[config.mk]
export PLATFORM = ihp-sg13g2
export DESIGN_NAME = ram_arb_stn2tft_flat
export DESIGN_NICKNAME = d
export VERILOG_FILES = /design/src/rtl/ram_arb_stn2tft_if.sv /design/src/rtl/ram_arb_stn2tft.sv /design/src/flat_wrapper.sv
export SDC_FILE = /design/constraint.sdc
export NUM_CORES = 1
export LEC_CHECK = 0
export BUFFER_PORTS_ARGS = -buffer_cell sg13g2_buf_2
export CORE_ASPECT_RATIO = 2
export CORE_UTILIZATION = 40
export DETAILED_ROUTE_END_ITERATION = 16
export GPL_TIMING_DRIVEN = 1
export MAX_ROUTING_LAYER = Metal4
export PLACE_DENSITY = 0.79
export SLEW_MARGIN = 10
export SYNTH_ARGS = -nofsm -noshare
export SYNTH_HDL_FRONTEND = slang
export SYNTH_SLANG_ARGS = --single-unit
[constraint.sdc]
create_clock -name clk -period 1.6 [get_ports clk]
set_clock_uncertainty 0.15 [all_clocks]
set_input_delay 0.08 -clock clk [delete_from_list [all_inputs] [get_ports clk]]
set_output_delay 0.08 -clock clk [all_outputs]
set_load 0.1 [all_outputs]
[src/rtl/ram_arb_stn2tft_if.sv]
// rtl/ram_arb_stn2tft_if.sv - requester and frame-RAM bundle for the stn2tft RAM arbiter
// The arbiter takes the slave view; requesters and the RAM take the master view.
interface ram_arb_stn2tft_if #(
   parameter int ADDR_W = 13,
   parameter int DATA_W = 8
);
   logic              rd_req;
   logic [ADDR_W-1:0] rd_addr;
   logic              rd_gnt;
   logic              rd_vld;
   logic [DATA_W-1:0] rd_data;

   logic              wr_req;
   logic [ADDR_W-1:0] wr_addr;
   logic [DATA_W-1:0] wr_data;
   logic              wr_gnt;

   logic              hs_req;
   logic              hs_we;
   logic [ADDR_W-1:0] hs_addr;
   logic [DATA_W-1:0] hs_wdata;
   logic              hs_gnt;
   logic              hs_vld;
   logic [DATA_W-1:0] hs_rdata;

   logic              err_clr;
   logic              err_oor;

   logic              ram_ce;
   logic              ram_we;
   logic [ADDR_W-1:0] ram_addr;
   logic [DATA_W-1:0] ram_wdata;
   logic [DATA_W-1:0] ram_rdata;

   modport slave (
      input  rd_req, rd_addr, wr_req, wr_addr, wr_data,
      input  hs_req, hs_we, hs_addr, hs_wdata, err_clr, ram_rdata,
      output rd_gnt, rd_vld, rd_data, wr_gnt, hs_gnt, hs_vld, hs_rdata,
      output err_oor, ram_ce, ram_we, ram_addr, ram_wdata
   );

   modport master (
      output rd_req, rd_addr, wr_req, wr_addr, wr_data,
      output hs_req, hs_we, hs_addr, hs_wdata, err_clr, ram_rdata,
      input  rd_gnt, rd_vld, rd_data, wr_gnt, hs_gnt, hs_vld, hs_rdata,
      input  err_oor, ram_ce, ram_we, ram_addr, ram_wdata
   );
endinterface

[src/rtl/ram_arb_stn2tft.sv]
// rtl/ram_arb_stn2tft.sv - frame-RAM arbiter for TFT readout, STN capture and host port
// Starvation boosting, registered RAM drive, 2-stage read-return tags, out-of-range guard.
module ram_arb_stn2tft #(
   parameter int ADDR_W      = 13,
   parameter int DATA_W      = 8,
   parameter int RAM_DEPTH   = 6144,
   parameter int WR_MAX_WAIT = 4,
   parameter int HS_MAX_WAIT = 16
) (
   input  logic                clk,
   input  logic                rst_x,
   ram_arb_stn2tft_if.slave    bus
);
   localparam int WRW_W = $clog2(WR_MAX_WAIT + 1);
   localparam int HSW_W = $clog2(HS_MAX_WAIT + 1);

   logic [WRW_W-1:0]  r_wr_wait;
   logic [HSW_W-1:0]  r_hs_wait;
   logic              r_ram_ce, r_ram_we;
   logic [ADDR_W-1:0] r_ram_addr;
   logic [DATA_W-1:0] r_ram_wdata;
   logic              r_t1_rd, r_t1_hs, r_t1_oor;
   logic              r_t2_rd, r_t2_hs, r_t2_oor;
   logic              r_err_oor;
   logic [DATA_W-1:0] r_rd_hold, r_hs_hold;

   logic              w_rd_oor, w_wr_oor, w_hs_oor;
   logic              w_wr_boost, w_hs_boost;
   logic              w_rd_g, w_wr_g, w_hs_g, w_any;
   logic [ADDR_W-1:0] w_sel_addr;
   logic [DATA_W-1:0] w_sel_wdata;
   logic              w_sel_oor, w_sel_we;
   logic [DATA_W-1:0] w_ret_data;

   assign w_rd_oor = {{(32-ADDR_W){1'b0}}, bus.rd_addr} >= 32'(RAM_DEPTH);
   assign w_wr_oor = {{(32-ADDR_W){1'b0}}, bus.wr_addr} >= 32'(RAM_DEPTH);
   assign w_hs_oor = {{(32-ADDR_W){1'b0}}, bus.hs_addr} >= 32'(RAM_DEPTH);

   assign w_wr_boost = bus.wr_req && (r_wr_wait == WRW_W'(WR_MAX_WAIT));
   assign w_hs_boost = bus.hs_req && (r_hs_wait == HSW_W'(HS_MAX_WAIT));

   // Grants are gated by reset so nothing is granted while rst_x is low.
   always_comb begin
      w_rd_g = 1'b0;
      w_wr_g = 1'b0;
      w_hs_g = 1'b0;
      if (rst_x) begin
         if (w_wr_boost)      w_wr_g = 1'b1;
         else if (w_hs_boost) w_hs_g = 1'b1;
         else if (bus.rd_req) w_rd_g = 1'b1;
         else if (bus.wr_req) w_wr_g = 1'b1;
         else if (bus.hs_req) w_hs_g = 1'b1;
      end
   end

   assign w_any = w_rd_g | w_wr_g | w_hs_g;

   always_comb begin
      w_sel_addr  = bus.rd_addr;
      w_sel_wdata = bus.wr_data;
      w_sel_oor   = 1'b0;
      w_sel_we    = 1'b0;
      if (w_wr_g) begin
         w_sel_addr  = bus.wr_addr;
         w_sel_wdata = bus.wr_data;
         w_sel_oor   = w_wr_oor;
         w_sel_we    = 1'b1;
      end else if (w_hs_g) begin
         w_sel_addr  = bus.hs_addr;
         w_sel_wdata = bus.hs_wdata;
         w_sel_oor   = w_hs_oor;
         w_sel_we    = bus.hs_we;
      end else if (w_rd_g) begin
         w_sel_oor   = w_rd_oor;
      end
   end

   always_ff @(posedge clk or negedge rst_x) begin
      if (!rst_x) begin
         r_wr_wait   <= '0;
         r_hs_wait   <= '0;
         r_ram_ce    <= 1'b0;
         r_ram_we    <= 1'b0;
         r_ram_addr  <= '0;
         r_ram_wdata <= '0;
         r_t1_rd     <= 1'b0;
         r_t1_hs     <= 1'b0;
         r_t1_oor    <= 1'b0;
         r_t2_rd     <= 1'b0;
         r_t2_hs     <= 1'b0;
         r_t2_oor    <= 1'b0;
         r_err_oor   <= 1'b0;
         r_rd_hold   <= '0;
         r_hs_hold   <= '0;
      end else begin
         if (bus.wr_req && !w_wr_g) begin
            if (r_wr_wait != WRW_W'(WR_MAX_WAIT)) r_wr_wait <= r_wr_wait + 1'b1;
         end else begin
            r_wr_wait <= '0;
         end
         if (bus.hs_req && !w_hs_g) begin
            if (r_hs_wait != HSW_W'(HS_MAX_WAIT)) r_hs_wait <= r_hs_wait + 1'b1;
         end else begin
            r_hs_wait <= '0;
         end

         // An out-of-range winner still occupies the slot but never reaches the RAM.
         r_ram_ce <= w_any && !w_sel_oor;
         r_ram_we <= w_any && !w_sel_oor && w_sel_we;
         if (w_any)             r_ram_addr  <= w_sel_addr;
         if (w_any && w_sel_we) r_ram_wdata <= w_sel_wdata;

         r_t1_rd  <= w_rd_g;
         r_t1_hs  <= w_hs_g && !bus.hs_we;
         r_t1_oor <= w_sel_oor;
         r_t2_rd  <= r_t1_rd;
         r_t2_hs  <= r_t1_hs;
         r_t2_oor <= r_t1_oor;

         if (w_any && w_sel_oor) r_err_oor <= 1'b1;
         else if (bus.err_clr)   r_err_oor <= 1'b0;

         if (r_t2_rd) r_rd_hold <= w_ret_data;
         if (r_t2_hs) r_hs_hold <= w_ret_data;
      end
   end

   assign w_ret_data = r_t2_oor ? '0 : bus.ram_rdata;

   assign bus.rd_gnt    = w_rd_g;
   assign bus.wr_gnt    = w_wr_g;
   assign bus.hs_gnt    = w_hs_g;
   assign bus.rd_vld    = r_t2_rd;
   assign bus.hs_vld    = r_t2_hs;
   assign bus.rd_data   = r_t2_rd ? w_ret_data : r_rd_hold;
   assign bus.hs_rdata  = r_t2_hs ? w_ret_data : r_hs_hold;
   assign bus.err_oor   = r_err_oor;
   assign bus.ram_ce    = r_ram_ce;
   assign bus.ram_we    = r_ram_we;
   assign bus.ram_addr  = r_ram_addr;
   assign bus.ram_wdata = r_ram_wdata;
endmodule
[src/flat_wrapper.sv]
// flat-port wrapper written by rule: the top's interface ports become plain ports
module ram_arb_stn2tft_flat 
#(
   parameter int ADDR_W      = 13,
   parameter int DATA_W      = 8,
   parameter int RAM_DEPTH   = 6144,
   parameter int WR_MAX_WAIT = 4,
   parameter int HS_MAX_WAIT = 16
)
  (clk, rst_x, bus_rd_req, bus_rd_addr, bus_wr_req, bus_wr_addr, bus_wr_data, bus_hs_req, bus_hs_we, bus_hs_addr, bus_hs_wdata, bus_err_clr, bus_ram_rdata, bus_rd_gnt, bus_rd_vld, bus_rd_data, bus_wr_gnt, bus_hs_gnt, bus_hs_vld, bus_hs_rdata, bus_err_oor, bus_ram_ce, bus_ram_we, bus_ram_addr, bus_ram_wdata);
  ram_arb_stn2tft_if #(.ADDR_W(ADDR_W), .DATA_W(DATA_W)) bus_i ();
  input  logic clk;
  input  logic rst_x;
  input wire logic [$bits(bus_i.rd_req)-1:0] bus_rd_req;
  input wire logic [$bits(bus_i.rd_addr)-1:0] bus_rd_addr;
  input wire logic [$bits(bus_i.wr_req)-1:0] bus_wr_req;
  input wire logic [$bits(bus_i.wr_addr)-1:0] bus_wr_addr;
  input wire logic [$bits(bus_i.wr_data)-1:0] bus_wr_data;
  input wire logic [$bits(bus_i.hs_req)-1:0] bus_hs_req;
  input wire logic [$bits(bus_i.hs_we)-1:0] bus_hs_we;
  input wire logic [$bits(bus_i.hs_addr)-1:0] bus_hs_addr;
  input wire logic [$bits(bus_i.hs_wdata)-1:0] bus_hs_wdata;
  input wire logic [$bits(bus_i.err_clr)-1:0] bus_err_clr;
  input wire logic [$bits(bus_i.ram_rdata)-1:0] bus_ram_rdata;
  output wire logic [$bits(bus_i.rd_gnt)-1:0] bus_rd_gnt;
  output wire logic [$bits(bus_i.rd_vld)-1:0] bus_rd_vld;
  output wire logic [$bits(bus_i.rd_data)-1:0] bus_rd_data;
  output wire logic [$bits(bus_i.wr_gnt)-1:0] bus_wr_gnt;
  output wire logic [$bits(bus_i.hs_gnt)-1:0] bus_hs_gnt;
  output wire logic [$bits(bus_i.hs_vld)-1:0] bus_hs_vld;
  output wire logic [$bits(bus_i.hs_rdata)-1:0] bus_hs_rdata;
  output wire logic [$bits(bus_i.err_oor)-1:0] bus_err_oor;
  output wire logic [$bits(bus_i.ram_ce)-1:0] bus_ram_ce;
  output wire logic [$bits(bus_i.ram_we)-1:0] bus_ram_we;
  output wire logic [$bits(bus_i.ram_addr)-1:0] bus_ram_addr;
  output wire logic [$bits(bus_i.ram_wdata)-1:0] bus_ram_wdata;
  assign bus_i.rd_req = bus_rd_req;
  assign bus_i.rd_addr = bus_rd_addr;
  assign bus_i.wr_req = bus_wr_req;
  assign bus_i.wr_addr = bus_wr_addr;
  assign bus_i.wr_data = bus_wr_data;
  assign bus_i.hs_req = bus_hs_req;
  assign bus_i.hs_we = bus_hs_we;
  assign bus_i.hs_addr = bus_hs_addr;
  assign bus_i.hs_wdata = bus_hs_wdata;
  assign bus_i.err_clr = bus_err_clr;
  assign bus_i.ram_rdata = bus_ram_rdata;
  assign bus_rd_gnt = bus_i.rd_gnt;
  assign bus_rd_vld = bus_i.rd_vld;
  assign bus_rd_data = bus_i.rd_data;
  assign bus_wr_gnt = bus_i.wr_gnt;
  assign bus_hs_gnt = bus_i.hs_gnt;
  assign bus_hs_vld = bus_i.hs_vld;
  assign bus_hs_rdata = bus_i.hs_rdata;
  assign bus_err_oor = bus_i.err_oor;
  assign bus_ram_ce = bus_i.ram_ce;
  assign bus_ram_we = bus_i.ram_we;
  assign bus_ram_addr = bus_i.ram_addr;
  assign bus_ram_wdata = bus_i.ram_wdata;
  ram_arb_stn2tft #(.ADDR_W(ADDR_W), .DATA_W(DATA_W), .RAM_DEPTH(RAM_DEPTH), .WR_MAX_WAIT(WR_MAX_WAIT), .HS_MAX_WAIT(HS_MAX_WAIT)) u_core (.clk(clk), .rst_x(rst_x), .bus(bus_i));
endmodule
# Yosys cells after proc, flatten, opt, wreduce, memory -nomap -nowiden
# Index checks and enable logic that the tools add are counted.
dict set report totals {
  ff_bits 54
  word_cells 75
  out_inout_bits 45
  inputBits 70
}
dict set report op_classes {
  n_addsub 2
  bitwise 2
  n_lt_le_gt_ge 3
  n_reduce_logical 14
  n_eq_ne 6
  muxes 33
}
# op n
set op_table {}
lappend op_table {{8-bit 2-to-1 mux} 5}
lappend op_table {{13-bit >= comparator, second input constant} 3}
lappend op_table {{13-bit 2-to-1 mux} 2}
lappend op_table {{1-bit 2-to-1 mux} 22}
lappend op_table {{5-bit 2-to-1 mux} 2}
lappend op_table {{1-bit logical AND} 9}
lappend op_table {{3-bit 2-to-1 mux} 2}
lappend op_table {{5-bit by 1-bit adder with 5-bit output, second input constant} 1}
lappend op_table {{5-bit == test, second input constant} 1}
lappend op_table {{5-bit != test, second input constant} 1}
lappend op_table {{1-bit logical NOT} 4}
lappend op_table {{2-bit != test, second input constant} 2}
lappend op_table {{3-bit by 1-bit adder with 3-bit output, second input constant} 1}
lappend op_table {{3-bit == test, second input constant} 1}
lappend op_table {{3-bit != test, second input constant} 1}
lappend op_table {{1-bit OR} 2}
lappend op_table {{2-bit nonzero test} 1}

# Depth between registers and ports, before layout
# Gate-level depths: netlist of run 1.
dict set report logic_depth {
  ltp_word 11
  depth_mapped 7
  ltp_nobuf 6
}

# Least setup slack after synthesis of run 1
# OpenSTA, ideal clock, no wires.
dict set report synth_path {
  kind {register -> register}
  from {reg u_core.r_hs_wait[0]}
  to {reg u_core.r_ram_ce, in the netlist u_core.bus.ram_ce}
  period_less_slack_ns 2.045
  arrival_time_ns 1.775
  slack_ns -0.445
  setup_time_ns 0.120
  required_ns 1.330
  n_path_buf 0
  path_stages_with_launch 6
  cell_sequence {dfrbpq_1 -> nand2b_2 -> nor4_2 -> nor3_1 -> a22oi_1 -> and3_1}
}
dict set report synth_via {
  elab_chain_len 10
  elab_cells_between_ends 18
  classes_between {eq/ne: 1; mux: 12; bitwise: 2; reduce/logical: 3}
}
# item line_no
set synth_rtl {}
lappend synth_rtl {{start: declaration} ram_arb_stn2tft.sv:18} ;# logic [HSW_W-1:0] r_hs_wait;
lappend synth_rtl {{start signal: assignment} ram_arb_stn2tft.sv:102} ;# if (r_hs_wait != HSW_W'(HS_MAX_WAIT)) r_hs_wait <= r_hs_wait + 1'b1;
lappend synth_rtl {{5-bit == test *} ram_arb_stn2tft.sv:40} ;# assign w_hs_boost = bus.hs_req && (r_hs_wait == HSW_W'(HS_MAX_WAIT));
lappend synth_rtl {{1-bit logical AND *} ram_arb_stn2tft.sv:40}
lappend synth_rtl {{1-bit 2-to-1 mux *} ram_arb_stn2tft.sv:49} ;# else if (w_hs_boost) w_hs_g = 1'b1;
lappend synth_rtl {{1-bit 2-to-1 mux *} ram_arb_stn2tft.sv:48} ;# if (w_wr_boost) w_wr_g = 1'b1;
lappend synth_rtl {{1-bit 2-to-1 mux *} ram_arb_stn2tft.sv:47} ;# if (rst_x) begin
lappend synth_rtl {{net bus_rd_gnt} flat_wrapper.sv:25} ;# output wire logic [$bits(bus_i.rd_gnt)-1:0] bus_rd_gnt;
lappend synth_rtl {{1-bit 2-to-1 mux} ram_arb_stn2tft.sv:73} ;# end else if (w_rd_g) begin
lappend synth_rtl {{1-bit 2-to-1 mux} ram_arb_stn2tft.sv:68} ;# end else if (w_hs_g) begin
lappend synth_rtl {{1-bit 2-to-1 mux} ram_arb_stn2tft.sv:63} ;# if (w_wr_g) begin
lappend synth_rtl {{1-bit logical NOT} ram_arb_stn2tft.sv:108} ;# r_ram_ce <= w_any && !w_sel_oor;
lappend synth_rtl {{1-bit logical AND *} ram_arb_stn2tft.sv:108}
lappend synth_rtl {{end signal: assignment} ram_arb_stn2tft.sv:108}
lappend synth_rtl {{end: declaration} ram_arb_stn2tft.sv:19} ;# logic r_ram_ce, r_ram_we;
# Mark *: on every way through the listed nets, which the timed path passes. The rest lies on a longest branch.
# A chain may end at the register's enable or synchronous reset.

# Worst setup path after layout of run 1
dict set report layout_path {
  from {reg u_core.r_hs_wait[0]}
  to {reg u_core.r_ram_wdata[3], in the netlist u_core.bus.ram_wdata[3]}
}
dict set report layout_via {
  elab_chain_len 8
  elab_cells_between_ends 18
  classes_between {eq/ne: 1; mux: 13; bitwise: 2; reduce/logical: 2}
}
# item line_no
set layout_rtl {}
lappend layout_rtl {{5-bit == test *} ram_arb_stn2tft.sv:40}
lappend layout_rtl {{1-bit logical AND *} ram_arb_stn2tft.sv:40}
lappend layout_rtl {{1-bit 2-to-1 mux} ram_arb_stn2tft.sv:49}
lappend layout_rtl {{1-bit 2-to-1 mux} ram_arb_stn2tft.sv:48}
lappend layout_rtl {{1-bit 2-to-1 mux} ram_arb_stn2tft.sv:47}
lappend layout_rtl {{1-bit OR or 1-bit 2-to-1 mux (tied branches)} {ram_arb_stn2tft.sv:56, ram_arb_stn2tft.sv:68}}
lappend layout_rtl {{1-bit OR or 1-bit 2-to-1 mux (tied branches)} {ram_arb_stn2tft.sv:56, ram_arb_stn2tft.sv:63}}
lappend layout_rtl {{1-bit logical AND} ram_arb_stn2tft.sv:111} ;# if (w_any && w_sel_we) r_ram_wdata <= w_sel_wdata;
lappend layout_rtl {{end signal: assignment} ram_arb_stn2tft.sv:111}
lappend layout_rtl {{end: declaration} ram_arb_stn2tft.sv:21} ;# logic [DATA_W-1:0] r_ram_wdata;
# Mark *: on every way between the ends. The rest lies on a longest branch, timed or not.

==> results.cfg, run 1 <==
[worst_setup_path]
r2r-start = u_core.r_hs_wait[0]
path_class = reg2reg
startpoint = u_core.r_hs_wait[0]
worst_path_largest_cell_delay_ns = 0.26
slowest_stage = and2_1
cp.required_ns = 1.50
path_cells = nand2b_2 > or4_1 > a21oi_2 > and2_1 > mux2_1
arrival_ns = 1.42
worst_setup_path_end_kind = flop
worstSetupStartpointType = flop
path_max_fanout = 8

[sta]
hold_viol = 0
max_freq_mhz = 661
period_minus_slack_ns = 1.51
rsz0062_at_grt = false
timing.final.crit_share_pct = 94.5
worstMarginPinSlew_ns = 0.310
report.final.setup_viol = 0
max_slew_margin_pct = 87.6
finalMaxSlewViolations = 0
drv_fanout = 0
tns_ns = 0

[placement]
place_hpwl_um = 9270
port_buffers = 114
place_congestion = 0.679

[layout]
area_growth_syn_to_layout_pct = 36.1
final_util_pct = 55.6
drive_gt1_share_pct = 34.4
mostFrequentLayoutCells = buf_2, dfrbpq_1, mux2_1
antenna_cells = 0
multi_input_area_mm2 = 0.00190
nets = 459
final_common_cell = buf_2
seqCellArea_mm2 = 0.00265
fillers = 625

[synthesis]
ys_seq_area_share_pct = 56.4
ys_warn_count = 1
syn_area_mm2 = 0.00469
synth_compound_area_share_pct = 11.3
synth_nets = 305
ys_ff_latch = 54
synthCells = 235
yosys.area_share.simple_pct = 14.5
synth_xor_area_share_pct = 1.86
yosys.area.top_type = dfrbpq_1
synth.area.mux_share_pct = 12.8
synth.avg_cell_area_um2 = 20.0
synth.distinct_cells = 30
synth_top_area_share_pct = 56.4
synth_area_leaders = dfrbpq_1, mux2_1, o21ai_1, a221oi_1, and2_1
synth_comb_area_leader = simple AND/OR/NAND/NOR gates

[cts]
cts_sinks = 54
cts_buffers = 9
htreeDepth = 3
clock_latency_ns = 0.17
cts_tree = built
clk_pin_slew_ns = 0.03
cts_root_buf = buf_8
clk_path_buf_depth = 2

[routing]
wl_metal3_um = 4020
metal2_length_um = 6600
drc = 0
antenna_left = 0
wl_metal4_um = 343
drt_iter0_markers = 191
first_pass_iters = 4
wirelength_um = 11000
num_vias = 2263
wl_per_cell_um = 28.2
viasPerCell = 5.82

[floorplan]
core_area_mm2 = 0.0115
rows = 40
dieArea_mm2 = 0.0210
initial_utilization_pct = 40.9
ioPinCount = 115
tap_cells = 0
die_w_um = 112
die_y_um = 188

[pwr]
intPower_w = 0.00279
seqPwrFrac_pct = 53.2
peakVddDrop_mv = 3.27
p_sw_w = 0.00122
clock_power_share_pct = 17.9
leakagePower_nw = 366
swShare_pct = 30.3
p_per_area_mw_per_mm2 = 628
comb_power_share_pct = 28.9

[global_route]
grt_overflow = 0
grt_start_max_net_pins = 9
grt_usage_pct = 9.99
grt_pass1_vias = 2253
antenna_found_initial = 0
grt_pass1_wl_um = 16100

[hold_path]
min_from = bus_wr_addr[10]
holdCritPathClass = in2reg

[run]
cap_violations = 0

[outcome]
run_status = complete, no violations
stage by stage:
step / hold WS [ns] / cell area, µm² / total power, W / worst slack (ns) / std cells
after detailed placement: 0.0342 / 5910 / 0.00329 / 0.103 / 362
after floorplan: -0.0141 / 4700 / 0.00299 / 0.0828 / 235
after CTS: 0.00282 / 6360 / 0.00403 / 0.0530 / 387
after global routing: 0.00221 / 6380 / 0.00413 / 0.000162 / 389
final: 0.0112 / 6380 / 0.00401 / 0.0879 / 389
after global placement: 0.0337 / 5910 / 0.00327 / 0.146 / 362
synthesized netlist by cell type (all sizes together):
library cell / number
buf: 11
nor4: 1
mux2: 33
a21o: 1
xnor2: 2
nand2: 22
nor2b: 9
a22oi: 2
nand3: 2
dfrbpq: 54
a21oi: 4
and3: 3
xor2: 4
inv: 5
nand2b: 3
nor2: 11
nor3: 3
a221oi: 13
o21ai: 29
or2: 1
nand4: 1
or4: 1
and2: 20
per-layer routing:
metal / up-vias / share of wire, % / global-route usage, %
Metal5: - / 0 / -
Metal3: 63 / 37 / 9.05
Metal4: 0 / 3.1 / 0
Metal1: 1185 / - / -
Metal2: 1015 / 60 / 21.2
cells by family after synthesis:
group,count (synthesis)
compound gates,49
simple gates,77
xor+xnor,6
mux,33
buf+inv,16
flops,54
power by group through the flow:
| stage | Sequential [W] | Clock (W) | Combinational [W] |
|---|---|---|---|
| finish | 0.00213 | 0.000718 | 0.00116 |
| global placement | 0.00214 | 0 | 0.00113 |
| global route | 0.00214 | 0.000778 | 0.00120 |
| floorplan | 0.00248 | 0 | 0.000510 |
| CTS | 0.00213 | 0.000732 | 0.00116 |
| detailed placement | 0.00215 | 0 | 0.00114 |
registers in the layout, indices dropped and copies added (netlist names):
name and count:
u_core.bus.hs_vld 1, u_core.r_t1_rd 1, u_core.bus.ram_ce 1, u_core.bus.ram_we 1
u_core.r_t1_oor 1, u_core.bus.ram_wdata 8, u_core.bus.ram_addr 13, u_core.r_hs_hold 8
u_core.bus.rd_vld 1, u_core.r_t2_oor 1, u_core.bus.err_oor 1, u_core.r_t1_hs 1
u_core.r_rd_hold 8, u_core.r_wr_wait 3, u_core.r_hs_wait 5
final cells by class:
| class | instances | area share [%] |
|---|---|---|
| flip-flops and latches | 54 | 41.5 |
| clock inverters | 2 | 0.171 |
| inverters | 5 | 0.540 |
| multi-input cells | 165 | 29.8 |
| repair buffers | 154 | 24.7 |
| clock buffers | 9 | 3.33 |
critical path, delay by kind of cell (launching register included):
family	cells	cell delay [ns]
DFF	1	0.21
muxes	1	0.21
AOI/OAI and AO/OA	1	0.17
and+or+nand+nor	3	0.64
path summary, 6_finish.rpt:
path | end | slack (ns) | cells past startpoint
max | u_core.bus.ram_wdata[3] | 0.09 | 5
min | u_core.bus.ram_addr[10] | 0.01 | 3
max reg2reg | u_core.bus.ram_wdata[3] | 0.09 | 5
max in group asynchronous | u_core.bus.ram_wdata[5] | 0.44 | 5
min reg2reg | u_core.bus.hs_vld | 0.05 | 0
min in group asynchronous | u_core.r_hs_wait[1] | 0.16 | 2
what timing repair did:
action                                  CTS  global route
setup buffers                             0             2
resized for setup                         0             2
endpoints found under the setup margin    0             7
hold buffers                             14             0
endpoints found under the hold margin    14             0
Note: power is estimated with default switching activity, not from simulation.
==> run 2, diff against run 1 <==
--- a/config.mk
+++ b/config.mk
@@ -9,7 +9,7 @@
 export CORE_ASPECT_RATIO = 2
 export CORE_UTILIZATION = 40
 export DETAILED_ROUTE_END_ITERATION = 16
-export GPL_TIMING_DRIVEN = 1
+export GPL_TIMING_DRIVEN = 0
 export MAX_ROUTING_LAYER = Metal4
 export PLACE_DENSITY = 0.79
 export SLEW_MARGIN = 10
==> run 2 against run 1 <==
Combinational power is essentially flat. Fmax down 1.2%. Die area unchanged. Clock power up 1%. Critical path depth increased by 4. Hold slack got worse by 0.0037 ns. Via count increased by 6.1%. Routed wire length is 6.0% higher. Count of clock-buffer cells in the layout is the same. Sequential power about the same. Utilization grew 1.0 points.
==> results.cfg, run 2 (same netlist as run 1, synthesis figures left out) <==
[layout]
largest_reg_flops = 13
final_util_pct = 56.7
antenna_cells = 0
drive_gt1_share_pct = 36.5
nets = 473
area_growth_syn_to_layout_pct = 38.7
final_common_cell = buf_2
mostFrequentLayoutCells = buf_2, dfrbpq_1, mux2_1

[global_route]
grt_overflow = 0
grt_pass1_vias = 2392
grt_usage_pct = 10.7
grt_start_max_net_pins = 9
antenna_found_initial = 0
grt_pass1_wl_um = 17500

[sta]
finalMaxSlewViolations = 0
period_minus_slack_ns = 1.53
worst_slack_ns = 0.0696
hold_viol = 0
max_slew_margin_pct = 90.2
drv_fanout = 0
tns_ns = 0
rsz0062_at_grt = true
timing.final.crit_share_pct = 95.6
worstMarginPinSlew_ns = 0.246
report.final.setup_viol = 0
max_freq_mhz = 653

[worst_setup_path]
cp.required_ns = 1.51
path_cells = nand2b_2 > nor4_2 > o21ai_1 > buf_2 > inv_2 > buf_8 > buf_4 > mux2_1 > mux2_1
cp_common_cell = mux2_1
slowest_stage = dfrbpq_2
path_max_fanout = 8
arrival_ns = 1.44
worst_path_largest_cell_delay_ns = 0.21
worstSetupStartpointType = flop
reg2reg_slack_ns = 0.07
crit_family = buffers and inverters
cp_num_buf_inv = 4
path_class = reg2reg
worst_setup_path_end_kind = flop

[routing]
drt_iter0_markers = 164
antenna_left = 0
metal2_length_um = 6790
viasPerCell = 5.96
wl_metal3_um = 4390
first_pass_iters = 4
num_vias = 2402
wirelength_um = 11600
wl_per_cell_um = 28.8
drc = 0
top_layer = Metal4
wl_metal4_um = 452

[outcome]
run_status = complete, no violations

[cts]
htreeDepth = 3
clk_pin_slew_ns = 0.03
cts_sinks = 54
cts_tree = built
cts_buffers = 9
clock_latency_ns = 0.17
clk_path_buf_depth = 2
cts_root_buf = buf_8

[floorplan]
dieArea_mm2 = 0.0210
tap_cells = 0
ioPinCount = 115
rows = 40
die_y_um = 188
initial_utilization_pct = 40.9
core_area_mm2 = 0.0115
die_w_um = 112

[placement]
port_buffers = 114
place_hpwl_um = 9400
pre_cts_ws_ns = -0.360
place_congestion = 0.684

[pwr]
leakagePower_nw = 361
peakVddDrop_mv = 4.28
p_total_w = 0.00403
p_per_area_mw_per_mm2 = 619

[run]
cap_violations = 0

[hold_path]
holdCritPathClass = in2reg
## run 2: worst register-to-register path, stage by stage, from the launching register on
cell and delay [ns]:
dfrbpq_2 0.21, nand2b_2 0.13, nor4_2 0.18, o21ai_1 0.11, buf_2 0.10, inv_2 0.04, buf_8 0.07, buf_4 0.12
mux2_1 0.18, mux2_1 0.11
## run 2: routing by layer
metal	global-route usage [%]	vias to the layer above
Metal1	-	1215
Metal2	22.1	1109
Metal3	10.2	78
Metal4	0	0
Metal5	-	-
## run 2: layout make-up
cell class / instances / area (µm²)
plain buffers: 10 / 112
clock buffers: 9 / 212
multi-input cells: 165 / 1910
inverters: 5 / 34.5
clock inverters: 2 / 10.9
repair buffers: 158 / 1570
fillers: 606 / 4970
flip-flops and latches: 54 / 2650
## run 2: worst paths after layout
check	startpoint	endpoint	cells past startpoint
min in group asynchronous	rst_x	u_core.r_rd_hold[5]	2
max in group asynchronous	rst_x	u_core.bus.ram_addr[4]	3
hold reg to reg	u_core.r_t1_oor	u_core.r_t2_oor	0
setup / recovery	u_core.r_hs_wait[0]	u_core.bus.ram_wdata[1]	9
setup reg to reg	u_core.r_hs_wait[0]	u_core.bus.ram_wdata[1]	9
hold / removal	bus_rd_addr[9]	u_core.bus.ram_addr[9]	3
## run 2: power breakdown
group | switching [W] | total [W] | internal [W]
clock | 0.000309 | 0.000727 | 0.000418
combinational | 0.000863 | 0.00117 | 0.000307
sequential | 0.0000568 | 0.00213 | 0.00207
## run 2: stage by stage
step / area (µm²) / std cells / hold WS, ns
CTS: 6420 / 399 / 0.00589
global route: 6500 / 403 / 0.0119
floorplan: 4700 / 235 / -0.0141
finish: 6500 / 403 / 0.00747
global placement: 5730 / 349 / 0.0337
detailed placement: 5850 / 366 / 0.0348
## run 2: timing repair
action | in CTS | in global routing
gates resized for setup | 5 | 9
setup buffers | 4 | 5
pin swaps | 3 | 6
hold buffers | 18 | 0
hold endpoints to repair | 19 | 0
endpoints found under the setup margin | 23 | 24
==> run 3, diff against run 2 <==
--- a/config.mk
+++ b/config.mk
@@ -11,7 +11,8 @@
 export DETAILED_ROUTE_END_ITERATION = 16
 export GPL_TIMING_DRIVEN = 0
 export MAX_ROUTING_LAYER = Metal4
-export PLACE_DENSITY = 0.79
+export PLACE_DENSITY = 0.82
+export SETUP_SLACK_MARGIN = 0.15
 export SLEW_MARGIN = 10
 export SYNTH_ARGS = -nofsm -noshare
 export SYNTH_HDL_FRONTEND = slang
==> constraint.sdc (replaced) <==
create_clock -name clk -period 1.4 [get_ports clk]
set_clock_uncertainty 0.15 [all_clocks]
set_input_delay 0.07 -clock clk [delete_from_list [all_inputs] [get_ports clk]]
set_output_delay 0.07 -clock clk [all_outputs]
set_load 0.1 [all_outputs]
==> run 3 against run 2 <==
The flow now finishes with violations (setup timing). Cell count increased by 8.7%. Sequential power up 15%. Routed wire length up 11%. Count of clock-buffer cells in the layout up 4. Via count grew 6.4%. Non-clock buffer count grew 31. First-iteration DRC count down 6.7%. Clock power rose by 20%. Combinational power increased by 24%. Largest power group unchanged.
==> results.cfg, run 3 (same netlist as run 1, synthesis figures left out) <==
[outcome]
run_status = finished with violations
violations = setup timing

[global_route]
grt_pass1_wl_um = 18900
antenna_found_initial = 0
grt_usage_pct = 11.7
grt_overflow = 0
grt_pass1_vias = 2532
grt_start_max_net_pins = 9

[layout]
multi_input_area_mm2 = 0.00197
mostFrequentLayoutCells = buf_2, dfrbpq_1, buf_1
antenna_cells = 0
fillers = 522
largest_reg_flops = 13
drive_gt1_share_pct = 45.2
nets = 504
fin_area_mm2 = 0.00744
seqCellArea_mm2 = 0.00266
final_common_cell = buf_2
area_growth_syn_to_layout_pct = 58.6

[routing]
drt_iter0_markers = 153
wirelength_um = 12900
first_pass_iters = 4
wl_per_cell_um = 29.5
drc = 0
antenna_left = 0
num_vias = 2556
viasPerCell = 5.84

[worst_setup_path]
crit_family = buffers and inverters
cp_num_buf_inv = 5
path_class = reg2reg
cp.required_ns = 1.31
cp_common_cell = buf_1
worstSetupStartpointType = flop
slowest_stage = dfrbpq_2
path_cells = nand2b_2 > nor4_2 > buf_1 > buf_1 > buf_1 > buf_2 > o21ai_1 > and2_1 > buf_8 > mux2_1
arrival_ns = 1.37
worst_path_largest_cell_delay_ns = 0.18
path_max_fanout = 8
worst_setup_path_end_kind = flop

[sta]
finalMaxSlewViolations = 0
timing.final.crit_share_pct = 105
rsz0062_at_grt = true
max_freq_mhz = 681
hold_viol = 0
period_minus_slack_ns = 1.47
drv_fanout = 0
max_slew_margin_pct = 90.7
report.final.setup_viol = 11
holdWs_ns = 0.0126
worst_slack_ns = -0.0682
worstMarginPinSlew_ns = 0.233

[hold_path]
holdCritPathClass = in2reg

[pwr]
p_per_area_mw_per_mm2 = 641
leakagePower_nw = 334
peakVddDrop_mv = 3.01

[cts]
clock_latency_ns = 0.17
cts_buffers = 9
htreeDepth = 3
cts_tree = built
clk_path_buf_depth = 2
clk_pin_slew_ns = 0.03
cts_root_buf = buf_8
cts_sinks = 54

[placement]
port_buffers = 114
place_hpwl_um = 9420
place_congestion = 0.691
placed_cell_area_mm2 = 0.00598

[run]
cap_violations = 0

[floorplan]
dieArea_mm2 = 0.0210
tap_cells = 0
die_y_um = 188
rows = 40
core_area_mm2 = 0.0115
die_w_um = 112
ioPinCount = 115
initial_utilization_pct = 40.9
-- run 3: changes by cell type in the layout (fill, tap and decap cells not counted), moves of 6 or more --
cell and delta:
buf_16 +11, buf_8 +9, mux2_2 +16, dfrbpq_2 +6
dfrbpq_1 -6, buf_1 +9, mux2_1 -16
-- run 3: cell type report --
type,instances,share of cell area [%]
Clock buffer,13,3.25
Multi-Input combinational cell,165,26.5
Buffer,11,3.15
Inverter,5,0.634
Sequential cell,54,35.7
Timing Repair Buffer,188,30.6
Clock inverter,2,0.146
-- run 3: report_power, final --
part / switching (W) / total, W / internal (W)
registers: 0.0000659 / 0.00244 / 0.00237
clock network: 0.000363 / 0.000873 / 0.000510
logic: 0.00101 / 0.00145 / 0.000446
total: 0.00144 / 0.00476 / 0.00333
-- run 3: stage by stage --
step	total power, W	worst slack, ns	utilization, %	instances	TNS, ns
4_1_cts	0.00477	-0.00754	63.6	433	-0.0192
5_1_grt	0.00491	-0.112	64.8	438	-1.63
3_3_place_gp	0.00374	-0.857	51.0	349	-25.24
6_report	0.00476	-0.0682	64.8	438	-0.617
2_1_floorplan	0.00344	-0.0826	-	235	-0.193
3_5_place_dp	0.00378	-0.934	52.1	367	-23.40
-- run 3: worst paths after layout --
| kind | cells past startpoint | slack, ns | to | start |
|---|---|---|---|---|
| hold / removal | 3 | 0.01 | u_core.bus.ram_addr[1] | bus_wr_addr[1] |
| setup / recovery | 10 | -0.07 | u_core.bus.ram_wdata[5] | u_core.r_hs_wait[3] |
| max in group asynchronous | 4 | 0.54 | u_core.r_rd_hold[6] | rst_x |
| setup reg to reg | 10 | -0.07 | u_core.bus.ram_wdata[5] | u_core.r_hs_wait[3] |
| hold reg to reg | 0 | 0.04 | u_core.r_t2_oor | u_core.r_t1_oor |
| min in group asynchronous | 3 | 0.12 | u_core.r_t1_rd | rst_x |
-- run 3: worst reg2reg max path, stage delays in order, from the launching register on --
cell	delay, ns
dfrbpq_2	0.18
nand2b_2	0.12
nor4_2	0.16
buf_1	0.11
buf_1	0.07
buf_1	0.07
buf_2	0.08
o21ai_1	0.08
and2_1	0.10
buf_8	0.09
mux2_1	0.13
-- run 3: repair_timing --
item | CTS | global route
resized for setup | 67 | 12
hold buffers | 23 | 0
endpoints found under the setup margin | 52 | 36
pin swaps | 28 | 22
hold endpoints to repair | 22 | 0
setup buffers | 28 | 5
-- run 3: layer usage --
layer | global-route usage [%] | up-vias | wire (µm)
Metal1 | - | 1276 | -
Metal2 | 24.3 | 1161 | 7510
Metal3 | 10.6 | 119 | 4650
Metal4 | 0.423 | 0 | 762
Metal5 | - | - | 0
